File: config.mk
export PLATFORM = ihp-sg13g2
export DESIGN_NAME = par_word_rx
export DESIGN_NICKNAME = d
export VERILOG_FILES = /design/src/rtl/par_word_rx_pkg.sv /design/src/rtl/par_word_rx_parity_calc.sv /design/src/rtl/par_word_rx.sv
export SDC_FILE = /design/constraint.sdc
export NUM_CORES = 1
export LEC_CHECK = 0
export BUFFER_PORTS_ARGS = -buffer_cell sg13g2_buf_4
export CAP_MARGIN = 25
export CORE_MARGIN = 22
export CORE_UTILIZATION = 30
export CTS_CLUSTER_SIZE = 8
export DETAILED_ROUTE_END_ITERATION = 12
export GPL_TIMING_DRIVEN = 1
export SYNTH_ARGS = -nofsm -noshare
export SYNTH_HDL_FRONTEND = slang
export SYNTH_HIERARCHICAL = 1
export SYNTH_SLANG_ARGS = --single-unit
File: constraint.sdc
create_clock -name clk -period 2.5 [get_ports clk]
set_input_delay 0.75 -clock clk [delete_from_list [all_inputs] [get_ports clk]]
set_output_delay 0.75 -clock clk [all_outputs]
set_load 0.03 [all_outputs]
File: src/rtl/par_word_rx_pkg.sv
// Shared types and constants for the serial parity word receiver.
//   state_t  : receiver FSM states
//   CNT_W    : width of the saturating drop/abort counters
//   PAR_ODD / PAR_EVEN : encodings of the odd_mode input
package par_word_rx_pkg;

    typedef enum logic [1:0] {
        IDLE  = 2'd0,
        SHIFT = 2'd1,
        PAR   = 2'd2,
        HOLD  = 2'd3
    } state_t;

    localparam int unsigned CNT_W = 8;

    localparam logic PAR_ODD  = 1'b1;
    localparam logic PAR_EVEN = 1'b0;

endpackage

File: src/rtl/par_word_rx_parity_calc.sv
// Combinational parity checker, reusable by downstream stages.
//   data : received data word
//   par  : received parity bit
//   mode : 1 = odd parity expected over data+par, 0 = even
//   err  : 1 when the ones count of data+par does not match mode
module par_word_rx_parity_calc #(
    parameter int unsigned DATA_W = 32
) (
    input  logic [DATA_W-1:0] data,
    input  logic              par,
    input  logic              mode,
    output logic              err
);

    assign err = ((^data) ^ par) != mode;

endmodule

File: src/rtl/par_word_rx.sv
// Serial-to-parallel parity word receiver.
//   clk, rst              : clock, async active-high reset
//   in_vld/in_bit/in_start: bit-serial input beat, in_start marks bit 0
//   odd_mode              : parity mode, sampled on the start beat
//   out_vld/out_rdy       : output handshake
//   out_data/out_par_err  : assembled word and its parity-error flag
//   busy                  : frame in progress (SHIFT or PAR)
//   drop_cnt/abort_cnt    : saturating counts of dropped beats / restarted frames
module par_word_rx
    import par_word_rx_pkg::*;
#(
    parameter int unsigned DATA_W    = 32,
    parameter bit          MSB_FIRST = 1'b1
) (
    input  logic              clk,
    input  logic              rst,
    input  logic              in_vld,
    input  logic              in_bit,
    input  logic              in_start,
    input  logic              odd_mode,
    output logic              out_vld,
    input  logic              out_rdy,
    output logic [DATA_W-1:0] out_data,
    output logic              out_par_err,
    output logic              busy,
    output logic [CNT_W-1:0]  drop_cnt,
    output logic [CNT_W-1:0]  abort_cnt
);

    localparam int unsigned          BIT_CNT_W = $clog2(DATA_W + 1);
    localparam logic [BIT_CNT_W-1:0] LAST_BIT  = BIT_CNT_W'(DATA_W - 1);
    localparam logic [CNT_W-1:0]     CNT_MAX   = '1;

    state_t               state, state_nxt;
    logic [BIT_CNT_W-1:0] bit_cnt;
    logic [DATA_W-1:0]    sr, sr_shifted;
    logic                 mode;
    logic                 par_err_c;

    logic shift_en, start_frame, cnt_inc, drop_inc, abort_inc, out_ld;

    // Shift direction: MSB-first pushes in at bit 0, LSB-first pushes in at the top.
    // A restart needs no clear: exactly DATA_W further shifts flush the old bits.
    generate
        if (MSB_FIRST) begin : g_msb_first
            assign sr_shifted = {sr[DATA_W-2:0], in_bit};
        end else begin : g_lsb_first
            assign sr_shifted = {in_bit, sr[DATA_W-1:1]};
        end
    endgenerate

    par_word_rx_parity_calc #(.DATA_W(DATA_W)) u_parity_calc (
        .data (sr),
        .par  (in_bit),
        .mode (mode),
        .err  (par_err_c)
    );

    // State register
    always_ff @(posedge clk or posedge rst) begin
        if (rst) state <= IDLE;
        else     state <= state_nxt;
    end

    // Next-state and datapath control
    always_comb begin
        state_nxt   = state;
        shift_en    = 1'b0;
        start_frame = 1'b0;
        cnt_inc     = 1'b0;
        drop_inc    = 1'b0;
        abort_inc   = 1'b0;
        out_ld      = 1'b0;
        case (state)
            IDLE: begin
                if (in_vld && in_start) begin
                    start_frame = 1'b1;
                    shift_en    = 1'b1;
                    state_nxt   = SHIFT;
                end else if (in_vld) begin
                    drop_inc = 1'b1;
                end
            end
            SHIFT: begin
                if (in_vld) begin
                    shift_en = 1'b1;
                    if (in_start) begin
                        start_frame = 1'b1;
                        abort_inc   = 1'b1;
                    end else begin
                        cnt_inc = 1'b1;
                        if (bit_cnt == LAST_BIT) state_nxt = PAR;
                    end
                end
            end
            PAR: begin
                if (in_vld && in_start) begin
                    start_frame = 1'b1;
                    shift_en    = 1'b1;
                    abort_inc   = 1'b1;
                    state_nxt   = SHIFT;
                end else if (in_vld) begin
                    out_ld    = 1'b1;
                    state_nxt = HOLD;
                end
            end
            HOLD: begin
                // On transfer the input side acts as IDLE in the same cycle.
                if (out_rdy) begin
                    state_nxt = IDLE;
                    if (in_vld && in_start) begin
                        start_frame = 1'b1;
                        shift_en    = 1'b1;
                        state_nxt   = SHIFT;
                    end else if (in_vld) begin
                        drop_inc = 1'b1;
                    end
                end else if (in_vld) begin
                    drop_inc = 1'b1;
                end
            end
            default: state_nxt = IDLE;
        endcase
    end

    // Datapath and registered outputs
    always_ff @(posedge clk or posedge rst) begin
        if (rst) begin
            sr          <= '0;
            bit_cnt     <= '0;
            mode        <= 1'b0;
            out_vld     <= 1'b0;
            out_data    <= '0;
            out_par_err <= 1'b0;
            busy        <= 1'b0;
            drop_cnt    <= '0;
            abort_cnt   <= '0;
        end else begin
            if (shift_en) sr <= sr_shifted;
            if (start_frame) begin
                bit_cnt <= BIT_CNT_W'(1);
                mode    <= odd_mode;
            end else if (cnt_inc) begin
                bit_cnt <= bit_cnt + BIT_CNT_W'(1);
            end
            if (out_ld) begin
                out_data    <= sr;
                out_par_err <= par_err_c;
            end
            out_vld <= (state_nxt == HOLD);
            busy    <= (state_nxt == SHIFT) || (state_nxt == PAR);
            if (drop_inc && drop_cnt != CNT_MAX)   drop_cnt  <= drop_cnt + CNT_W'(1);
            if (abort_inc && abort_cnt != CNT_MAX) abort_cnt <= abort_cnt + CNT_W'(1);
        end
    end

endmodule
== After elaboration in Yosys (flattened, before gate mapping) ==
Index checks and enable logic that the tools add are counted.
Operators by class
  $add $sub $neg: 3
  multiply operators: 0
  divide/modulo/power cells: 0
  magnitude comparators: 0
  equal/unequal tests: 10
  shift-type cells: 0
  multiplexer cells: 26
  bitwise gates (word level): 1
  reduce and logical (&&, ||, !) cells: 8
Operators with widths (count)
  32-bit parity: 1
  8-bit by 1-bit adder with 8-bit output (second input constant): 2
  8-bit inequality test (second input constant): 2
  2-bit two-way mux: 7
  1-bit two-way mux: 12
  6-bit two-way mux: 2
  2-bit == test (second input constant): 4
  2-bit case mux with 4 select lines: 1
  6-bit by 1-bit adder with 6-bit output (second input constant): 1
  6-bit by 5-bit == test with 1-bit output (second input constant): 1
  1-bit case mux with 3 select lines: 2
  2-bit by 1-bit == test with 1-bit output (second input constant): 2
  1-bit case mux with 2 select lines: 2
  1-bit logical AND: 3
  2-bit zero test: 1
  2-bit nonzero test: 1
  2-bit OR reduction: 1
  1-bit logical OR: 1
  1-bit inequality test: 1
  1-bit bitwise XOR: 1
Storage, ports and cells
  register bits after elaboration: 92
  bits in latches: 0
  RAM bits: 0
  bits in read-only memories: 0
  word-level logic and storage cells: 58
  memories kept: 0

== Logic depth before layout (Yosys ltp) ==
Gate-level depths: netlist of run 1.
  depth after elaboration: 7
  mapped depth: 7
  mapped depth without buffers: 7

== Cells and area by module ==
The synthesis of run 1 kept the hierarchy.
Modules (own cells, without submodules)
  par_word_rx: instances 1, cells an instance 289, area each 7077.9 µm², sequential area each 4507.0 µm²
  par_word_rx_parity_calc: instances 1, cells an instance 33, area each 479.0 µm², sequential area each 0.0 µm²

== Least setup slack after synthesis of run 1 ==
Ideal clock, no wire load.
  path kind: input to register
  from: in in_vld
  to: reg out_data[0]
  library setup time: 0.122 ns
  data arrival time: 1.417 ns
  data required time: 2.378 ns
  slack: 0.961 ns
  stages on the path: 6
  cell sequence: inv_1 nor3_1 and2_1 buf_2 buf_8 mux2_1
Between the ends
  word-level cells in the longest chain between the ends: 3
  elaborated cells between the ends (all ways): 4
RTL lines
  start: declaration: line par_word_rx.sv:17  | input logic in_vld,
  1-bit two-way mux / 1-bit logical AND (equally long branches): line par_word_rx.sv:102, par_word_rx.sv:97
  1-bit two-way mux *: line par_word_rx.sv:97  | if (in_vld && in_start) begin
  1-bit two-way mux *: line par_word_rx.sv:74  | case (state)
  end signal: assignment: line par_word_rx.sv:147  | out_data <= sr;
  end: declaration: line par_word_rx.sv:23  | output logic [DATA_W-1:0] out_data,
Mark *: on every way between the ends. The rest lies on a longest branch, timed or not.
A chain may end at the register's enable or synchronous reset.

== Worst setup path in the final report of run 1 ==
  from: in in_vld
  to: reg out_data[17]
Same word-level chain as after synthesis.

==> flow_summary.yaml, run 1 <==
timing:
  drv_slew: 0
  setup_slack_ns: 0.8088
  setup_viol: 0
  relSlewSlack_pct: 88.08
  hold_violations: 0
  max_freq_mhz: 591.3
  fin_skew_ns: 0.01091
  period_needed_ns: 1.691
  fanout_violations: 1
  tns_ns: 0
  hold_slack_ns: 0.3099
  rsz0062_at_grt: "no"
  tightest_slew_ns: 0.2988
  fin_crit_sh_pct: 67.65
grt:
  grt-ovfl-total: 0
  grt_pass1_vias: 2778
  grt_start_max_net_pins: 17
  grt_pass1_wl_um: 18530
  antenna_found_initial: 0
  track_usage_pct: 3.973
synthesis:
  syn_area_um2: 7557
  ys_seq_area_share_pct: 59.64
  syn_inst: 322
  synth_cell_types: 28
  postSynthAreaPerCell_um2: 23.47
  synth_warnings: 4
  ys_seq_elements: 92
  synth_nets: 329
run_status:
  violations: "fanout limit"
  status: "finished with violations"
detailed_routing:
  dr.pass1.iters: 4
  drtAntennaViolNets: 0
  drc: 0
  drt_wl_total_um: 11750
  drt_iter0_drc: 47
  wl_per_cell_um: 28.11
  vias_per_cell: 5.909
  vias: 2470
worst_setup_path:
  end_kind: "flip-flop"
  required_ns: 2.67
  slowest_stage: "and2_1"
  setup.worst_path.start_class: "input port"
  critPathMaxFanout: 8
  crit_chain: "buf_4 -> inv_1 -> nor3_1 -> and2_1 -> buf_1 -> buf_2 -> mux2_1"
  slowest_delay_ns: 0.25
  worstPathArrival_ns: 1.86
  crit_type: "in2reg"
cts:
  htreeDepth: 4
  cts_hold_buffers: 0
  clk_pin_slew_ns: 0.03
  cts.path.max_buffers: 2
  cts_buffers: 17
  cts_resized: 0
  cts_tree: "done"
  clockRootBuffer: "buf_8"
  clock-sinks: 92
  clk_latency_ns: 0.30
  postCtsSetupBuffers: 0
cells_and_area:
  insertedDiodeCount: 0
  drive_above_1_share_pct: 19.14
  final_cells: 418
  fin_nets: 423
  syn2layout_area_growth_pct: 21.49
  post-route-util_pct: 37.40
placed_design:
  portBuffers: 57
  dp.cells: 397
  dp_slack_ns: 0.5172
  place_hpwl_um: 9101
  gp_congestion: 0.5315
pwr:
  p_leak_nw: 1029
  power.density_nw_per_um2: 525.7
  switching_share_pct: 21.02
  intPower_w: 0.003811
  pwr-share-comb_pct: 18.6
  p_sw_w: 0.001014
  seq_power_share_pct: 52.6
  peakVddDrop_uv: 16710
  clkPwrFrac_pct: 28.8
floorplanning:
  nWellTaps: 0
  die_h_um: 202.7
  initial_core_util_pct: 30.78
  core_um2: 24550
  num_io_pins: 58
  die_area_um2: 41090
  die_w_um: 202.7
  rows: 41
worst_hold_path:
  hold_class: "reg2reg"
run:
  max_cap_violations: 0
[worst max-delay path, delay by kind of cell]
kind          cells  cell delay [ns]
simple gates      2             0.42
buf+inv           4             0.50
mux               1             0.19
[kinds of logic (layout without fill, tap and decap cells)]
kind of cell	after synthesis	after routing	synth area share, %
compound gates	27	27	3.360
xor+xnor	39	39	7.491
buf+inv	26	122	3.577
flops	92	92	59.64
mux	77	77	18.51
simple gates	61	61	7.419
[cell type report]
type | instances | area [um^2]
Multi-Input combinational cell | 204 | 2780
Clock buffer | 17 | 749.3
Sequential cell | 92 | 4507
Inverter | 16 | 88.91
Clock inverter | 4 | 21.77
Timing Repair Buffer | 85 | 1034
Fill cell | 1482 | 15370
[cells in the mapped netlist (all sizes together)]
cell type / n / area [um^2]
a21o: 1 / 12.70
a21oi: 8 / 72.58
a22oi: 3 / 32.55
and2: 6 / 54.43
and3: 1 / 12.70
and4: 1 / 14.52
buf: 10 / 183.3
dfrbpq: 92 / 4507
inv: 16 / 87.09
mux2: 77 / 1399
nand2: 14 / 101.6
nand2b: 3 / 27.22
nand3: 7 / 63.50
nand3b: 3 / 38.10
nand4: 2 / 21.77
nor2: 10 / 72.58
nor2b: 4 / 36.29
nor3: 7 / 63.50
nor4: 3 / 54.43
o21ai: 15 / 136.1
xnor2: 35 / 508.0
xor2: 4 / 58.06
[stage by stage]
step | power, W | cell area (um^2)
final | 0.004826 | 9181
after global routing | 0.005050 | 9181
after detailed placement | 0.003477 | 8410
after global placement | 0.003465 | 8410
after CTS | 0.004883 | 9181
after floorplan | 0.003236 | 7559
[power by group through the flow]
stage          Combinational, W  Clock (W)  Sequential [W]
2_1_floorplan          0.000713          0         0.00252
3_3_place_gp           0.000915          0         0.00255
3_5_place_dp           0.000918          0         0.00256
4_1_cts                0.000922    0.00142         0.00254
5_1_grt                 0.00100    0.00148         0.00257
6_report               0.000898    0.00139         0.00254
[worst paths after layout]
| kind | endpoint | from | slack [ns] | cells after the start |
|---|---|---|---|---|
| max | out_data[17] | in_vld | 0.81 | 7 |
| min | bit_cnt[0] | bit_cnt[0] | 0.31 | 2 |
| max reg2reg | sr[19] | state[0] | 0.91 | 7 |
| min reg2reg | bit_cnt[0] | bit_cnt[0] | 0.31 | 2 |
| max in group asynchronous | abort_cnt[1] | rst | 1.20 | 5 |
| min in group asynchronous | sr[29] | rst | 0.73 | 2 |
[flip-flops by register name, indices dropped and copies added (netlist names)]
| name | cells |
|---|---|
| out_vld | 1 |
| sr | 32 |
| mode | 1 |
| abort_cnt | 8 |
| busy | 1 |
| out_par_err | 1 |
| bit_cnt | 6 |
| state | 2 |
| drop_cnt | 8 |
| out_data | 32 |
[metal layers]
metal	vias up	track usage (%)	wire length, um
Metal1	1377	-	-
Metal2	1081	9.084	6050
Metal3	12	7.008	5664
Metal4	0	0	34
Metal5	-	0	0
[cells in the final DEF (no fill, tap or decap), types with 10 or more instances in the layout]
master    count
buf_1        26
xnor2_1      35
buf_4        57
buf_16       16
inv_1        19
dfrbpq_1     92
mux2_1       76
o21ai_1      15
nand2_1      14
nor2_1       10
(Power assumes the default switching activity.)
==> run 2: changes to the inputs <==
==> constraint.sdc (replaced) <==
create_clock -name clk -period 1.55 [get_ports clk]
set_input_delay 0.465 -clock clk [delete_from_list [all_inputs] [get_ports clk]]
set_output_delay 0.465 -clock clk [all_outputs]
set_load 0.03 [all_outputs]
==> flow_summary.yaml, run 2 (synthesis gave the netlist of run 1 again) <==
grt:
  grt.busiest_layer: "Metal2"
  grt-ovfl-total: 0
  track_usage_pct: 4.160
  antenna_found_initial: 0
  grt_start_max_net_pins: 17
  grt_pass1_vias: 2809
  grt.metal2_usage_pct: 9.789
  grt_pass1_wl_um: 19240
  grtUsagemetal3_pct: 7.124
  grtUsagemetal4_pct: 0
cts:
  clockRootBuffer: "buf_8"
  cts_tree: "done"
  cts_buffers: 17
  cts.path.max_buffers: 2
  postCtsSetupBuffers: 0
  htreeDepth: 4
  clk_latency_ns: 0.29
  clk_pin_slew_ns: 0.03
  cts_resized: 0
  clock-sinks: 92
  cts_hold_buffers: 0
detailed_routing:
  dr.pass1.iters: 4
  vias_per_cell: 6.044
  wl_per_cell_um: 28.33
  drtAntennaViolNets: 0
  drc: 0
  vias: 2581
  drt_wl_total_um: 12100
  drt_iter0_drc: 85
timing:
  tns_ns: 0
  drv_slew: 0
  hold_violations: 0
  fin_skew_ns: 0.003737
  max_freq_mhz: 794.7
  tightest_slew_ns: 0.2789
  fin_crit_sh_pct: 81.18
  setup_viol: 0
  period_needed_ns: 1.258
  fanout_violations: 1
  rsz0062_at_grt: "no"
  relSlewSlack_pct: 88.88
cells_and_area:
  reg_top3: "out_data: 32 flops, sr: 32 flops"
  fin_nets: 432
  insertedDiodeCount: 0
  fillerInstances: 1468
  final_area_um2: 9342
  syn2layout_area_growth_pct: 23.63
  mostFrequentLayoutCell: "dfrbpq_1"
  mostFrequentLayoutCells: "dfrbpq_1, mux2_1, buf_4, xnor2_1, buf_1"
  drive_above_1_share_pct: 20.84
floorplanning:
  initial_core_util_pct: 30.78
  die_w_um: 202.7
  rows: 41
  die_h_um: 202.7
  core_um2: 24550
  die_area_um2: 41090
  nWellTaps: 0
  num_io_pins: 58
pwr:
  power.density_nw_per_um2: 834.3
  intPower_w: 0.006156
  p_leak_nw: 1026
  seq_power_share_pct: 52.5
  pwr-share-comb_pct: 18.6
  peakVddDrop_uv: 11750
  switching_share_pct: 21.01
  clkPwrFrac_pct: 28.9
  p_sw_w: 0.001638
worst_setup_path:
  crit_type: "reg2reg"
  end_kind: "flip-flop"
  required_ns: 1.73
  slowest_stage: "dfrbpq_1"
  worstPathArrival_ns: 1.43
  slowest_delay_ns: 0.26
  crit_chain: "nor2b_1 -> o21ai_1 -> nand2_1 -> buf_4 -> mux2_1"
  critPathMaxFanout: 8
  setup.worst_path.start_class: "flip-flop"
placed_design:
  gp_congestion: 0.5365
  portBuffers: 57
  place_hpwl_um: 9344
  place_area_um2: 8571
run_status:
  violations: "fanout limit"
  status: "finished with violations"
worst_hold_path:
  hold_class: "reg2reg"
run:
  max_cap_violations: 0
[run 2: area by class of cell]
type / count / area, um^2 / area share [%]
repair buffers: 94 / 1196 / 12.80
clock buffers: 17 / 749.3 / 8.021
flip-flops and latches: 92 / 4507 / 48.24
inverters: 16 / 88.91 / 0.9516
multi-input cells: 204 / 2780 / 29.75
clock inverters: 4 / 21.77 / 0.2331
[run 2: per-stage QoR]
step | total power (W) | utilization, % | std cells | worst slack [ns] | hold WS, ns
CTS | 0.007883 | 38.06 | 427 | 0.3072 | 0.3071
global placement | 0.005602 | 34.89 | 405 | 0.1134 | 0.2962
floorplan | 0.005220 | - | 322 | 0.07399 | 0.2765
detailed placement | 0.005617 | 34.92 | 406 | 0.1153 | 0.2985
finish | 0.007795 | 38.06 | 427 | 0.2917 | 0.3114
global route | 0.008153 | 38.06 | 427 | 0.2096 | 0.3306
[run 2: worst max-delay path, delay by kind of cell (launching register included)]
| kind | cells | cell delay, ns |
|---|---|---|
| mux | 1 | 0.17 |
| compound gates | 1 | 0.09 |
| buf+inv | 1 | 0.19 |
| flops | 1 | 0.26 |
| simple gates | 2 | 0.42 |
[run 2: power groups by stage]
stage	Sequential, W	Clock [W]	Combinational, W
final	0.00409	0.00225	0.00145
after global routing	0.00415	0.00238	0.00162
after CTS	0.00411	0.00229	0.00149
after detailed placement	0.00413	0	0.00148
after global placement	0.00412	0	0.00148
after floorplan	0.00407	0	0.00115
[run 2: final timing paths]
check / slack (ns) / startpoint / to / cells past startpoint
max reg2reg: 0.29 / state[0] / sr[6] / 5
max: 0.29 / state[0] / sr[6] / 5
min in group asynchronous: 0.60 / rst / out_par_err / 4
min reg2reg: 0.31 / bit_cnt[0] / bit_cnt[0] / 2
max in group asynchronous: 0.55 / rst / abort_cnt[5] / 5
min: 0.31 / bit_cnt[0] / bit_cnt[0] / 2
[run 2: layer usage]
metal | share of wire (%) | routed length, um
Metal2 | 52 | 6289
Metal3 | 47 | 5729
Metal4 | 0.65 | 79
Metal5 | 0 | 0
==> run 3: changes to the inputs <==
==> constraint.sdc (replaced) <==
create_clock -name clk -period 1.3 [get_ports clk]
set_input_delay 0.39 -clock clk [delete_from_list [all_inputs] [get_ports clk]]
set_output_delay 0.39 -clock clk [all_outputs]
set_load 0.03 [all_outputs]
==> flow_summary.yaml, run 3 (synthesis gave the netlist of run 1 again) <==
timing:
  hold_violations: 0
  drv_slew: 0
  fin_crit_sh_pct: 93.77
  fin_skew_ns: 0.008169
  hold_slack_ns: 0.2929
  max_freq_mhz: 820.3
  period_needed_ns: 1.219
  setup_viol: 0
  tightest_slew_ns: 0.2450
  relSlewSlack_pct: 90.23
  tns_ns: 0
  rsz0062_at_grt: "no"
  fanout_violations: 1
  setup_slack_ns: 0.08098
worst_setup_path:
  end_kind: "flip-flop"
  worstPathArrival_ns: 1.39
  required_ns: 1.48
  critPathMaxFanout: 8
  crit_type: "reg2reg"
  setup.worst_path.start_class: "flip-flop"
floorplanning:
  nWellTaps: 0
  initial_core_util_pct: 30.78
  num_io_pins: 58
  rows: 41
  die_area_um2: 41090
  die_w_um: 202.7
  core_um2: 24550
  die_h_um: 202.7
grt:
  grt-ovfl-total: 0
  antenna_found_initial: 0
  grt_start_max_net_pins: 17
  track_usage_pct: 4.033
  grt_pass1_wl_um: 18710
  grt_pass1_vias: 2740
worst_hold_path:
  hold_class: "in2reg"
detailed_routing:
  vias: 2548
  drt_wl_total_um: 12000
  wl_per_cell_um: 27.84
  drc: 0
  drt_iter0_drc: 76
  drtAntennaViolNets: 0
  dr.pass1.iters: 4
  vias_per_cell: 5.912
run_status:
  violations: "fanout limit"
  status: "finished with violations"
pwr:
  p_leak_nw: 1022
  peakVddDrop_uv: 13230
  power.density_nw_per_um2: 979.7
cells_and_area:
  multi_input_area_um2: 2780
  insertedDiodeCount: 0
  post-route-util_pct: 38.47
  mostFrequentLayoutCells: "dfrbpq_1, mux2_1, buf_4, xnor2_1, buf_1"
  seqCellArea_um2: 4509
  mostFrequentLayoutCell: "dfrbpq_1"
  fin_nets: 436
  fillerInstances: 1457
  final_area_um2: 9444
  syn2layout_area_growth_pct: 24.97
  drive_above_1_share_pct: 23.20
  reg_top3: "out_data: 32 flops, sr: 32 flops"
cts:
  cts_buffers: 17
  postCtsSetupBuffers: 0
  clk_pin_slew_ns: 0.03
  cts_tree: "done"
  clockRootBuffer: "buf_8"
  cts.path.max_buffers: 2
  clock-sinks: 92
  clk_latency_ns: 0.30
  htreeDepth: 4
placed_design:
  place_area_um2: 8671
  place_hpwl_um: 9411
  gp_congestion: 0.5344
  dp_slack_ns: -0.02373
  portBuffers: 57
run:
  max_cap_violations: 0
run 3: changes by cell type in the layout (fill, tap and decap cells not counted), sizes merged:
cell  previous run  this run
buf            111       115
run 3: worst paths after layout:
| check | startpoint | end | slack [ns] | cells past startpoint |
|---|---|---|---|---|
| worst min-delay path | in_bit | sr[0] | 0.29 | 2 |
| min in group asynchronous | rst | out_data[7] | 0.41 | 3 |
| max in group asynchronous | rst | out_data[31] | 0.58 | 4 |
| worst max-delay path | state[0] | drop_cnt[4] | 0.08 | 5 |
| worst min register to register | out_data[28] | out_data[28] | 0.32 | 1 |
| worst max register to register | state[0] | drop_cnt[4] | 0.08 | 5 |
run 3: repair_timing:
action | in CTS | in global routing
hold buffers | 0 | 0
resized for setup | 0 | 1
setup endpoints to repair | 0 | 5
endpoints found under the hold margin | 0 | 0
run 3: where the power goes:
| part | switching, W | internal (W) |
|---|---|---|
| combinational | 0.000713 | 0.00101 |
| sequential | 0.000377 | 0.00449 |
| clock | 0.000821 | 0.00185 |
| total | 0.00191 | 0.00734 |
run 3: routing by layer:
metal   share of wire [%]  routed length, um  vias to the layer above  GRT usage, %
Metal5                  0                  0                        -             0
Metal4               0.16                 19                        0             0
Metal3                 47               5691                        8         7.008
Metal2                 52               6289                     1142         9.362
Metal1                  -                  -                     1398             -
run 3: critical path: stages (launching register included):
cell,delay [ns]
dfrbpq_1,0.27
buf_2,0.15
xor2_1,0.11
o21ai_1,0.24
nand4_1,0.18
mux2_1,0.16
run 3: cell type report:
class | instances | share of cell area (%)
sequential | 92 | 47.74
inverter | 16 | 0.9798
clock inverter | 4 | 0.2305
multi-input combinational | 204 | 29.43
timing repair buffer | 98 | 13.68
clock buffer | 17 | 7.935
run 3: metrics by stage:
step / total power, W / instances
2_1_floorplan: 0.006220 / 322
3_5_place_dp: 0.006665 / 410
6_report: 0.009253 / 431
4_1_cts: 0.009353 / 431
5_1_grt: 0.009651 / 431
3_3_place_gp: 0.006635 / 410
